<file path="src/rtl/sipo_frame_ctrl.sv">
// sipo_frame_ctrl: sequences an external SIPO shift register through one
// frame (clear, WIDTH shifts, capture), hands the captured word to a
// valid/ready consumer, counts accepted words and flags lost start requests.
module sipo_frame_ctrl #(
    parameter int unsigned WIDTH = 4,
    parameter int unsigned CNTW  = 8
) (
    input  logic             clk,
    input  logic             rst,
    input  logic             start,
    input  logic [WIDTH-1:0] sipo_q,
    input  logic             ready,
    input  logic             clr_ovr,
    output logic             sipo_clr,
    output logic             shift_en,
    output logic [WIDTH-1:0] data_out,
    output logic             valid,
    output logic             busy,
    output logic             overrun,
    output logic [CNTW-1:0]  frame_cnt
);

    localparam int unsigned BW = (WIDTH > 1) ? $clog2(WIDTH) : 1;

    typedef enum logic [2:0] {
        IDLE  = 3'd0,
        CLR   = 3'd1,
        SHIFT = 3'd2,
        LATCH = 3'd3,
        HOLD  = 3'd4
    } state_t;

    state_t        state;
    logic [BW-1:0] bit_cnt;

    // Frame FSM; every strobe is a flop loaded together with the state it
    // belongs to, so no output has a combinational path from an input.
    always_ff @(posedge clk or negedge rst) begin
        if (!rst) begin
            state     <= IDLE;
            bit_cnt   <= '0;
            sipo_clr  <= 1'b0;
            shift_en  <= 1'b0;
            data_out  <= '0;
            valid     <= 1'b0;
            busy      <= 1'b0;
            overrun   <= 1'b0;
            frame_cnt <= '0;
        end else begin
            sipo_clr <= 1'b0;
            shift_en <= 1'b0;

            // Start seen outside IDLE is lost; a set on the same edge as a clear wins.
            if (start && (state != IDLE)) begin
                overrun <= 1'b1;
            end else if (clr_ovr) begin
                overrun <= 1'b0;
            end

            case (state)
                IDLE: begin
                    if (start) begin
                        state    <= CLR;
                        sipo_clr <= 1'b1;
                        busy     <= 1'b1;
                    end
                end
                CLR: begin
                    state    <= SHIFT;
                    shift_en <= 1'b1;
                    bit_cnt  <= '0;
                end
                SHIFT: begin
                    if (bit_cnt == BW'(WIDTH - 1)) begin
                        state   <= LATCH;
                        bit_cnt <= '0;
                    end else begin
                        bit_cnt  <= bit_cnt + BW'(1);
                        shift_en <= 1'b1;
                    end
                end
                LATCH: begin
                    state    <= HOLD;
                    data_out <= sipo_q;
                    valid    <= 1'b1;
                end
                HOLD: begin
                    if (ready) begin
                        state     <= IDLE;
                        valid     <= 1'b0;
                        busy      <= 1'b0;
                        frame_cnt <= frame_cnt + CNTW'(1);
                    end
                end
                default: begin
                    state <= IDLE;
                    valid <= 1'b0;
                    busy  <= 1'b0;
                end
            endcase
        end
    end

endmodule
</file>
<file path="config.mk">
export PLATFORM = asap7
export DESIGN_NAME = sipo_frame_ctrl
export DESIGN_NICKNAME = d
export VERILOG_FILES = /design/src/rtl/sipo_frame_ctrl.sv
export SDC_FILE = /design/constraint.sdc
export NUM_CORES = 1
export LEC_CHECK = 0
export ABC_CLOCK_PERIOD_IN_PS = 410
export BUFFER_PORTS_ARGS = -buffer_cell BUFx2_ASAP7_75t_R
export CELL_PAD_IN_SITES_DETAIL_PLACEMENT = 1
export CELL_PAD_IN_SITES_GLOBAL_PLACEMENT = 1
export CORE_MARGIN = 1
export CORE_UTILIZATION = 48
export CORNER = TC
export CTS_BUF_LIST = BUFx2_ASAP7_75t_R BUFx4_ASAP7_75t_R BUFx8_ASAP7_75t_R
export CTS_CLUSTER_SIZE = 16
export DETAILED_ROUTE_END_ITERATION = 12
export GPL_ROUTABILITY_DRIVEN = 0
export MAX_ROUTING_LAYER = M5
export PLACE_DENSITY_LB_ADDON = 0.2
export SYNTH_ARGS = -nofsm -noshare
export SYNTH_HDL_FRONTEND = slang
export SYNTH_SLANG_ARGS = --single-unit
</file>
<file path="constraint.sdc">
# times in ps, capacitances in fF
create_clock -name clk -period 410 [get_ports clk]
set_input_delay 20.5 -clock clk [delete_from_list [all_inputs] [get_ports clk]]
set_output_delay 20.5 -clock clk [all_outputs]
set_load 1 [all_outputs]
</file>
==> results.sh, run 1 <==
export IMPL_peakVddDrop_uv=7395
export IMPL_wl_m2_um=108
export IMPL_crit_reg2reg_launch="state[1]"
export IMPL_grt_usage_pct=8.512
export IMPL_start_util_pct=50.90
export IMPL_worst_pin_slew_ps=94.37
export IMPL_yosys_cell_count_top_type="INVx1"
export IMPL_antenna_cells=0
export IMPL_rsz0062_at_grt="false"
export IMPL_power_per_cell_area_nw_per_um2=15060
export IMPL_grt_max_degree=23
export IMPL_drc=0
export IMPL_first_pass_iters=2
export IMPL_synthFlopType="DFFASRHQNx1"
export IMPL_synth_common_cells="INVx1, DFFASRHQNx1, OA21x2"
export IMPL_dp_hpwl_um=210.6
export IMPL_die_area_sq_um=59.26
export IMPL_grt_ovfl_total=0
export IMPL_die_y_um=7.698
export IMPL_crit_start="state[1]"
export IMPL_maxSlewViolCount=0
export IMPL_cp_slowest_cell="DFFASRHQNx1"
export IMPL_grt_pass1_wl_um=497
export IMPL_crit_top_cell="OR5x1"
export IMPL_setup_tns_ps=0
export IMPL_worstRegToRegCells=4
export IMPL_period_needed_ps=282.3
export IMPL_htreeDepth=1
export IMPL_power_mw=0.3049
export IMPL_hold_violations=0
export IMPL_synth_cell_type_count=23
export IMPL_avgSynthCellArea_sq_um=0.1484
export IMPL_via_per_inst=5.208
export IMPL_die_w_um=7.698
export IMPL_wire_per_inst_um=1.436
export IMPL_p_leak_nw=12.20
export IMPL_max_freq_ghz=3.542
export IMPL_holdWs_ps=5.633
export IMPL_worstPathArrival_ps=312
export IMPL_portBuffers=25
export IMPL_wl_m3_um=144
export IMPL_max_cap_violations=0
export IMPL_clk_pin_slew_ps=38
export IMPL_cts_sinks=22
export IMPL_dp_cells=187
export IMPL_cp_cell_sequence="NAND2x2 > OR5x1 > OR5x1 > XNOR2x1"
export IMPL_stdcell_count=202
export IMPL_required_ps=439
export IMPL_run_status="finished, final reports clean"
export IMPL_critical_path_max_stage_delay_ps=98
export IMPL_drt_iter0_drc=11
export IMPL_setup_viol=0
export IMPL_rrSetupSlack_ps=128
export IMPL_synthTopCellsByArea="DFFASRHQNx1, INVx1, OA21x2"
export IMPL_coreArea_sq_um=30.62
export IMPL_netlist_instances=105
export IMPL_crit_type="reg2reg"
export IMPL_path_buf_inv=0
export IMPL_cp_end_kind="register"
export IMPL_fin_worst_skew_ps=4.862
export IMPL_critical_path_top_delay_family="simple AND/OR/NAND/NOR gates"
export IMPL_synthesis_area_sq_um=15.59
export IMPL_crit_end="frame_cnt[7]"
export IMPL_ys_seq_elements=22
export IMPL_final_nets=172
export IMPL_cts_buffer_depth=2
export IMPL_cts_tree="built"
export IMPL_cp_max_fo=9
export IMPL_io_pins=26
export IMPL_yosys_area_top_type="DFFASRHQNx1"
export IMPL_root_buffer="BUFx2"
export IMPL_routed_wirelength_um=290
export IMPL_grt_pass1_vias=1064
export IMPL_hold_class="in2reg"
export IMPL_syn2layout_area_growth_pct=29.93
export IMPL_min_period_over_period_pct=68.85
export IMPL_cts_buffers_inserted=3
export IMPL_cts_setup_buffers=0
export IMPL_slew_headroom_pct=70.51
export IMPL_wl_m4_um=23
export IMPL_clk_latency_ps=47
export IMPL_cts_hold_buf=11
export IMPL_synth_warnings=1
export IMPL_num_rows=20
export IMPL_start_kind="register"
export IMPL_reg2reg_to="frame_cnt[7]"
export IMPL_synthArstFlopShare_pct=100.0
export IMPL_synth_top_area_share_pct=53.51
export IMPL_ant_nets=0
export IMPL_cp_num_cells=4
export IMPL_drive_gt1_share_pct=38.27
export IMPL_cts_resized=0
export IMPL_vias=1052
export IMPL_ys_seq_area_share_pct=53.51
-- power breakdown --
part,switching (mW),internal [mW]
Sequential,0.0337,0.102
Clock,0.0188,0.0157
Combinational,0.0572,0.0775
Total,0.110,0.195
-- cells in the final DEF, fill, tap and decap left out, types with 2 or more instances in the layout --
cell type	count
AND2x2	5
AND3x1	2
AO21x1	4
BUFx2	39
DFFASRHQNx1	22
INVx1	24
NAND2x1	7
OA21x2	10
OAI21x1	3
OR2x2	2
OR3x1	5
OR4x1	2
OR5x1	2
TIEHIx1	22
XNOR2x1	2
XNOR2x2	4
-- worst min path at each step --
stage               startpoint          end  cells past startpoint
detailed placement     clr_ovr      overrun                      2
global placement       clr_ovr      overrun                      2
floorplan                  rst   bit_cnt[0]                      0
CTS                  sipo_q[1]  data_out[1]                      3
global route         sipo_q[3]  data_out[3]                      3
finish               sipo_q[3]  data_out[3]                      3
-- area by class of cell --
| cell class | count | area (sq um) |
|---|---|---|
| fill | 250 | 10.37 |
| sequential | 22 | 8.340 |
| multi-input combinational | 54 | 5.715 |
| timing repair buffer | 36 | 2.624 |
| tap | 40 | 1.166 |
| inverter | 24 | 1.050 |
| tie | 22 | 0.9623 |
| clock buffer | 4 | 0.3937 |
-- registers in the layout, indices dropped and copies added, names as in the netlist --
signal and count:
frame_cnt 8, data_out 4, sipo_clr 1, bit_cnt 2, valid 1, shift_en 1
busy 1, overrun 1, state 3
-- cell families (layout without fill, tap and decap cells) --
logic type             count (synthesis)  in the layout  synth area share (%)
AND/OR/NAND/NOR                       28             28                 16.74
buffers and inverters                 28             64                 9.542
flip-flops                            22             22                 53.51
AO/OA/AOI/OAI                         20             20                 13.56
XOR/XNOR                               6              6                 6.361
other                                  1             22                0.2806
-- stage by stage --
stage	utilization (%)	setup WS [ps]	instance area [sq um]
floorplan	-	161.1	16.50
global placement	62.24	140.6	19.06
detailed placement	62.24	134.8	19.06
CTS	66.14	129.6	20.25
global route	66.14	118.8	20.25
finish	66.14	127.7	20.25
-- per-layer routing --
metal | up-vias | GRT usage, % | share of wire [%]
M4 | 15 | 2.261 | 7.9
M2 | 571 | 13.61 | 37
M6 | 0 | - | 0
M7 | - | - | 0
M3 | 50 | 13.63 | 50
M1 | 416 | - | -
M5 | 0 | 2.309 | 4.1
-- worst register-to-register path: cells and delay by family, from the launching register on --
family	cells	stage delay (ps)
xor gates and xnor gates	1	14
and+or+nand+nor	3	152
DFF	1	98
Note: power is estimated with default switching activity, not from simulation.
==> inputs of run 2 (changes only) <==
--- a/config.mk
+++ b/config.mk
@@ -5,12 +5,12 @@
 export SDC_FILE = /design/constraint.sdc
 export NUM_CORES = 1
 export LEC_CHECK = 0
-export ABC_CLOCK_PERIOD_IN_PS = 410
+export ABC_CLOCK_PERIOD_IN_PS = 276
 export BUFFER_PORTS_ARGS = -buffer_cell BUFx2_ASAP7_75t_R
 export CELL_PAD_IN_SITES_DETAIL_PLACEMENT = 1
 export CELL_PAD_IN_SITES_GLOBAL_PLACEMENT = 1
 export CORE_MARGIN = 1
-export CORE_UTILIZATION = 48
+export CORE_UTILIZATION = 45
 export CORNER = TC
 export CTS_BUF_LIST = BUFx2_ASAP7_75t_R BUFx4_ASAP7_75t_R BUFx8_ASAP7_75t_R
 export CTS_CLUSTER_SIZE = 16
==> constraint.sdc (replaced) <==
# times in ps, capacitances in fF
create_clock -name clk -period 276 [get_ports clk]
set_input_delay 13.8 -clock clk [delete_from_list [all_inputs] [get_ports clk]]
set_output_delay 13.8 -clock clk [all_outputs]
set_load 1 [all_outputs]
==> results.sh, run 2 (synthesis results as in run 1) <==
export IMPL_slew_headroom_pct=70.11
export IMPL_cts_sinks=22
export IMPL_final_cell_mix="BUFx2, INVx1, DFFASRHQNx1, TIEHIx1, OA21x2"
export IMPL_period_needed_ps=261.3
export IMPL_die_area_sq_um=62.17
export IMPL_mostFrequentLayoutCell="BUFx2"
export IMPL_cts_buffer_depth=2
export IMPL_peakVddDrop_uv=10910
export IMPL_routed_wirelength_um=285
export IMPL_seq_area_sq_um=8.340
export IMPL_final_nets=181
export IMPL_hold_violations=0
export IMPL_cp_end_kind="register"
export IMPL_first_pass_iters=2
export IMPL_rsz0062_at_grt="false"
export IMPL_required_ps=306
export IMPL_ant_nets=0
export IMPL_io_pins=26
export IMPL_setup_tns_ps=0
export IMPL_start_kind="register"
export IMPL_clk_latency_ps=47
export IMPL_coreArea_sq_um=33.07
export IMPL_wire_per_inst_um=1.344
export IMPL_grt_ovfl_total=0
export IMPL_regMostFlops="frame_cnt"
export IMPL_holdWs_ps=1.275
export IMPL_grt_pass1_wl_um=477
export IMPL_reg_largest_list="frame_cnt (8), data_out (4), state (3)"
export IMPL_die_w_um=7.885
export IMPL_worstHoldPathCells=4
export IMPL_hold_class="in2reg"
export IMPL_grt_pass1_vias=1116
export IMPL_dpl_cell_area_sq_um=19.38
export IMPL_drt_iter0_drc=13
export IMPL_vias=1111
export IMPL_syn2layout_area_growth_pct=33.68
export IMPL_cts_setup_buffers=0
export IMPL_start_util_pct=47.13
export IMPL_dp_hpwl_um=210.4
export IMPL_cp_max_fo=6
export IMPL_clk_pin_slew_ps=36
export IMPL_root_buffer="BUFx2"
export IMPL_drc=0
export IMPL_grt_max_degree=23
export IMPL_worstPathArrival_ps=291
export IMPL_max_cap_violations=0
export IMPL_power_per_cell_area_nw_per_um2=21520
export IMPL_htreeDepth=1
export IMPL_antenna_cells=0
export IMPL_worstRegToRegCells=4
export IMPL_final_area_sq_um=20.83
export IMPL_cts_tree="built"
export IMPL_dr_max_layer_used="M5"
export IMPL_run_status="finished, final reports clean"
export IMPL_wl_m2_um=111
export IMPL_die_y_um=7.885
export IMPL_portBuffers=25
export IMPL_crit_type="reg2reg"
export IMPL_wl_m3_um=143
export IMPL_max_freq_ghz=3.826
export IMPL_drive_gt1_share_pct=41.18
export IMPL_multiInputGateArea_sq_um=5.715
export IMPL_min_period_over_period_pct=94.69
export IMPL_via_per_inst=5.241
export IMPL_wl_m4_um=17
export IMPL_setup_viol=0
export IMPL_fillers=258
export IMPL_p_leak_nw=12.79
export IMPL_largest_reg_flops=8
export IMPL_fin_util_pct=63.01
export IMPL_cts_buffers_inserted=3
export IMPL_maxSlewViolCount=0
export IMPL_grt_usage_pct=8.044
export IMPL_fin_worst_skew_ps=4.315
export IMPL_worst_pin_slew_ps=95.63
export IMPL_num_rows=21
==> run 2: cell count changes in the layout (fill, tap and decap cells not counted) <==
cell,before,now
BUFx8,1,0
BUFx3,0,3
BUFx2,39,45
==> run 2: per-layer routing <==
metal / GRT usage (%) / up-vias
M5: 2.738 / 0
M2: 12.17 / 607
M7: - / -
M6: - / 0
M1: - / 433
M4: 1.806 / 18
M3: 13.30 / 53
==> run 2: worst paths after layout <==
kind	start	to	slack, ps
max	frame_cnt[2]	frame_cnt[7]	15
min	ready	state[2]	1
max reg2reg	frame_cnt[2]	frame_cnt[7]	15
min reg2reg	valid	valid	55
max in group asynchronous	rst	frame_cnt[3]	245
min in group asynchronous	rst	sipo_clr	2
==> run 2: report_power, final <==
group          internal (mW)  switching, mW
combinational          0.123         0.0982
sequential             0.151         0.0375
clock                 0.0114         0.0270
==> run 2: repair_timing <==
item,CTS,global route
hold endpoints to repair,31,2
hold buffers,15,2
resized for setup,0,0
==> run 2: through the flow <==
step | total power [mW] | setup slack, ps | cells
global placement | 0.4023 | 22.99 | 192
CTS | 0.4499 | 15.09 | 210
global route | 0.4677 | 11.42 | 212
floorplan | 0.3565 | 27.14 | 126
finish | 0.4485 | 14.66 | 212
detailed placement | 0.4078 | 18.62 | 192
==> run 2: layout make-up <==
class | count | share of cell area, %
inverters | 24 | 5.038
clock buffers | 3 | 1.050
tie cells | 22 | 4.619
flip-flops and latches | 22 | 40.03
well taps | 42 | 5.878
multi-input cells | 54 | 27.43
repair buffers | 45 | 15.96
==> run 2: worst max-delay path, stage by stage, from the launching register on <==
cell and delay [ps]:
DFFASRHQNx1 76, OR2x2 31, OR5x1 65, OR5x1 57, XNOR2x1 14
==> inputs of run 3 (changes only) <==
--- a/config.mk
+++ b/config.mk
@@ -18,6 +18,7 @@
 export GPL_ROUTABILITY_DRIVEN = 0
 export MAX_ROUTING_LAYER = M5
 export PLACE_DENSITY_LB_ADDON = 0.2
+export REMOVE_ABC_BUFFERS = 1
 export SYNTH_ARGS = -nofsm -noshare
 export SYNTH_HDL_FRONTEND = slang
 export SYNTH_SLANG_ARGS = --single-unit
==> results.sh, run 3 (synthesis results as in run 1) <==
export IMPL_drc=0
export IMPL_hold_class="in2reg"
export IMPL_hold_violations=0
export IMPL_antenna_cells=0
export IMPL_maxSlewViolCount=0
export IMPL_setup_tns_ps=0
export IMPL_ant_nets=0
export IMPL_coreArea_sq_um=33.07
export IMPL_hold_start="start"
export IMPL_start_kind="register"
export IMPL_largest_reg_flops=8
export IMPL_routed_wirelength_um=297
export IMPL_p_leak_nw=13.08
export IMPL_slew_headroom_pct=70.01
export IMPL_setup_viol=0
export IMPL_die_area_sq_um=62.17
export IMPL_crit_reg2reg_launch="frame_cnt[2]"
export IMPL_die_w_um=7.885
export IMPL_vias=1096
export IMPL_clockPowerShare_pct=9.3
export IMPL_rsz0062_at_grt="false"
export IMPL_drive_gt1_share_pct=41.86
export IMPL_via_per_inst=5.121
export IMPL_internal_power_mw=0.2872
export IMPL_cts_setup_buffers=0
export IMPL_final_nets=182
export IMPL_power_frac_seq_pct=41.7
export IMPL_peakVddDrop_uv=11060
export IMPL_grt_usage_pct=8.576
export IMPL_min_period_over_period_pct=89.18
export IMPL_final_cell_mix="BUFx2, INVx1, DFFASRHQNx1, TIEHIx1, OA21x2"
export IMPL_cp_max_fo=4
export IMPL_cts_buffers_inserted=3
export IMPL_cts_sinks=22
export IMPL_combPwrFrac_pct=49.0
export IMPL_clk_pin_slew_ps=39
export IMPL_p_sw_mw=0.1661
export IMPL_die_y_um=7.885
export IMPL_portBuffers=25
export IMPL_regMostFlops="frame_cnt"
export IMPL_power_mw=0.4533
export IMPL_reg_largest_list="frame_cnt (8), data_out (4), state (3)"
export IMPL_wl_m3_um=143
export IMPL_sw_frac_of_total_pct=36.64
export IMPL_fin_worst_skew_ps=4.528
export IMPL_dp_hpwl_um=216.2
export IMPL_max_cap_violations=0
export IMPL_worst_pin_slew_ps=95.97
export IMPL_grt_max_degree=23
export IMPL_power_per_cell_area_nw_per_um2=21590
export IMPL_period_needed_ps=246.1
export IMPL_crit_start="frame_cnt[2]"
export IMPL_crit_type="reg2reg"
export IMPL_wl_m4_um=21
export IMPL_io_pins=26
export IMPL_worstPathArrival_ps=281
export IMPL_syn2layout_area_growth_pct=34.71
export IMPL_num_rows=21
export IMPL_root_buffer="BUFx2"
export IMPL_cp_end_kind="register"
export IMPL_required_ps=311
export IMPL_run_status="finished, final reports clean"
export IMPL_cts_tree="built"
export IMPL_grt_ovfl_total=0
export IMPL_wire_per_inst_um=1.388
export IMPL_max_freq_ghz=4.063
export IMPL_htreeDepth=1
export IMPL_start_util_pct=47.13
export IMPL_mostFrequentLayoutCell="BUFx2"
export IMPL_grt_pass1_vias=1173
export IMPL_wl_m2_um=114
export IMPL_clk_latency_ps=48
export IMPL_grt_pass1_wl_um=506
export IMPL_drt_iter0_drc=0
export IMPL_first_pass_iters=1
export IMPL_cts_buffer_depth=2
-- run 3: final timing paths --
path,to,slack [ps],depth (start not counted)
max,frame_cnt[7],30,4
min,state[0],2,4
max reg2reg,frame_cnt[7],30,4
min reg2reg,valid,55,1
max in group asynchronous,valid,248,3
min in group asynchronous,frame_cnt[1],3,3
-- run 3: through the flow --
stage | worst slack (ps) | utilization (%) | cells | instance area (sq um) | hold WS [ps]
finish | 29.87 | 63.49 | 214 | 21.00 | 2.312
global route | 22.47 | 63.49 | 214 | 21.00 | 2.510
CTS | 29.34 | 63.49 | 214 | 21.00 | 0.7429
detailed placement | 30.56 | 58.86 | 193 | 19.46 | 25.75
global placement | 33.88 | 58.86 | 193 | 19.46 | 25.41
floorplan | 13.73 | - | 122 | 16.07 | -7.363
-- run 3: final cells by class --
| type | count | area, sq um |
|---|---|---|
| multi-input cells | 54 | 5.715 |
| well taps | 42 | 1.225 |
| tie cells | 22 | 0.9623 |
| repair buffers | 46 | 3.412 |
| clock buffers | 3 | 0.2187 |
| fillers | 275 | 12.07 |
| clock inverters | 1 | 0.07290 |
| inverters | 24 | 1.050 |
| flip-flops and latches | 22 | 8.340 |
-- run 3: power by group through the flow --
stage / logic, mW / registers (mW) / clock network [mW]
2_1_floorplan: 0.145 / 0.197 / 0
3_3_place_gp: 0.212 / 0.191 / 0
3_5_place_dp: 0.217 / 0.192 / 0
4_1_cts: 0.224 / 0.189 / 0.0429
5_1_grt: 0.235 / 0.193 / 0.0454
6_report: 0.222 / 0.189 / 0.0421
-- run 3: worst max-delay path: stages (launching register included) --
cell and delay (ps):
DFFASRHQNx1 76, OR2x2 30, OR5x1 57, OR5x1 55, XNOR2x1 14
-- run 3: routing by layer --
layer	global-route usage (%)	part of all wire (%)
M5	3.530	5.7
M4	1.736	7.1
M2	13.67	38
M3	13.30	48
M7	-	0
M6	-	0
-- run 3: repair_timing --
| action | CTS | global route |
|---|---|---|
| gates resized for setup | 0 | 0 |
| endpoints found under the hold margin | 31 | 0 |
| hold buffers | 17 | 0 |
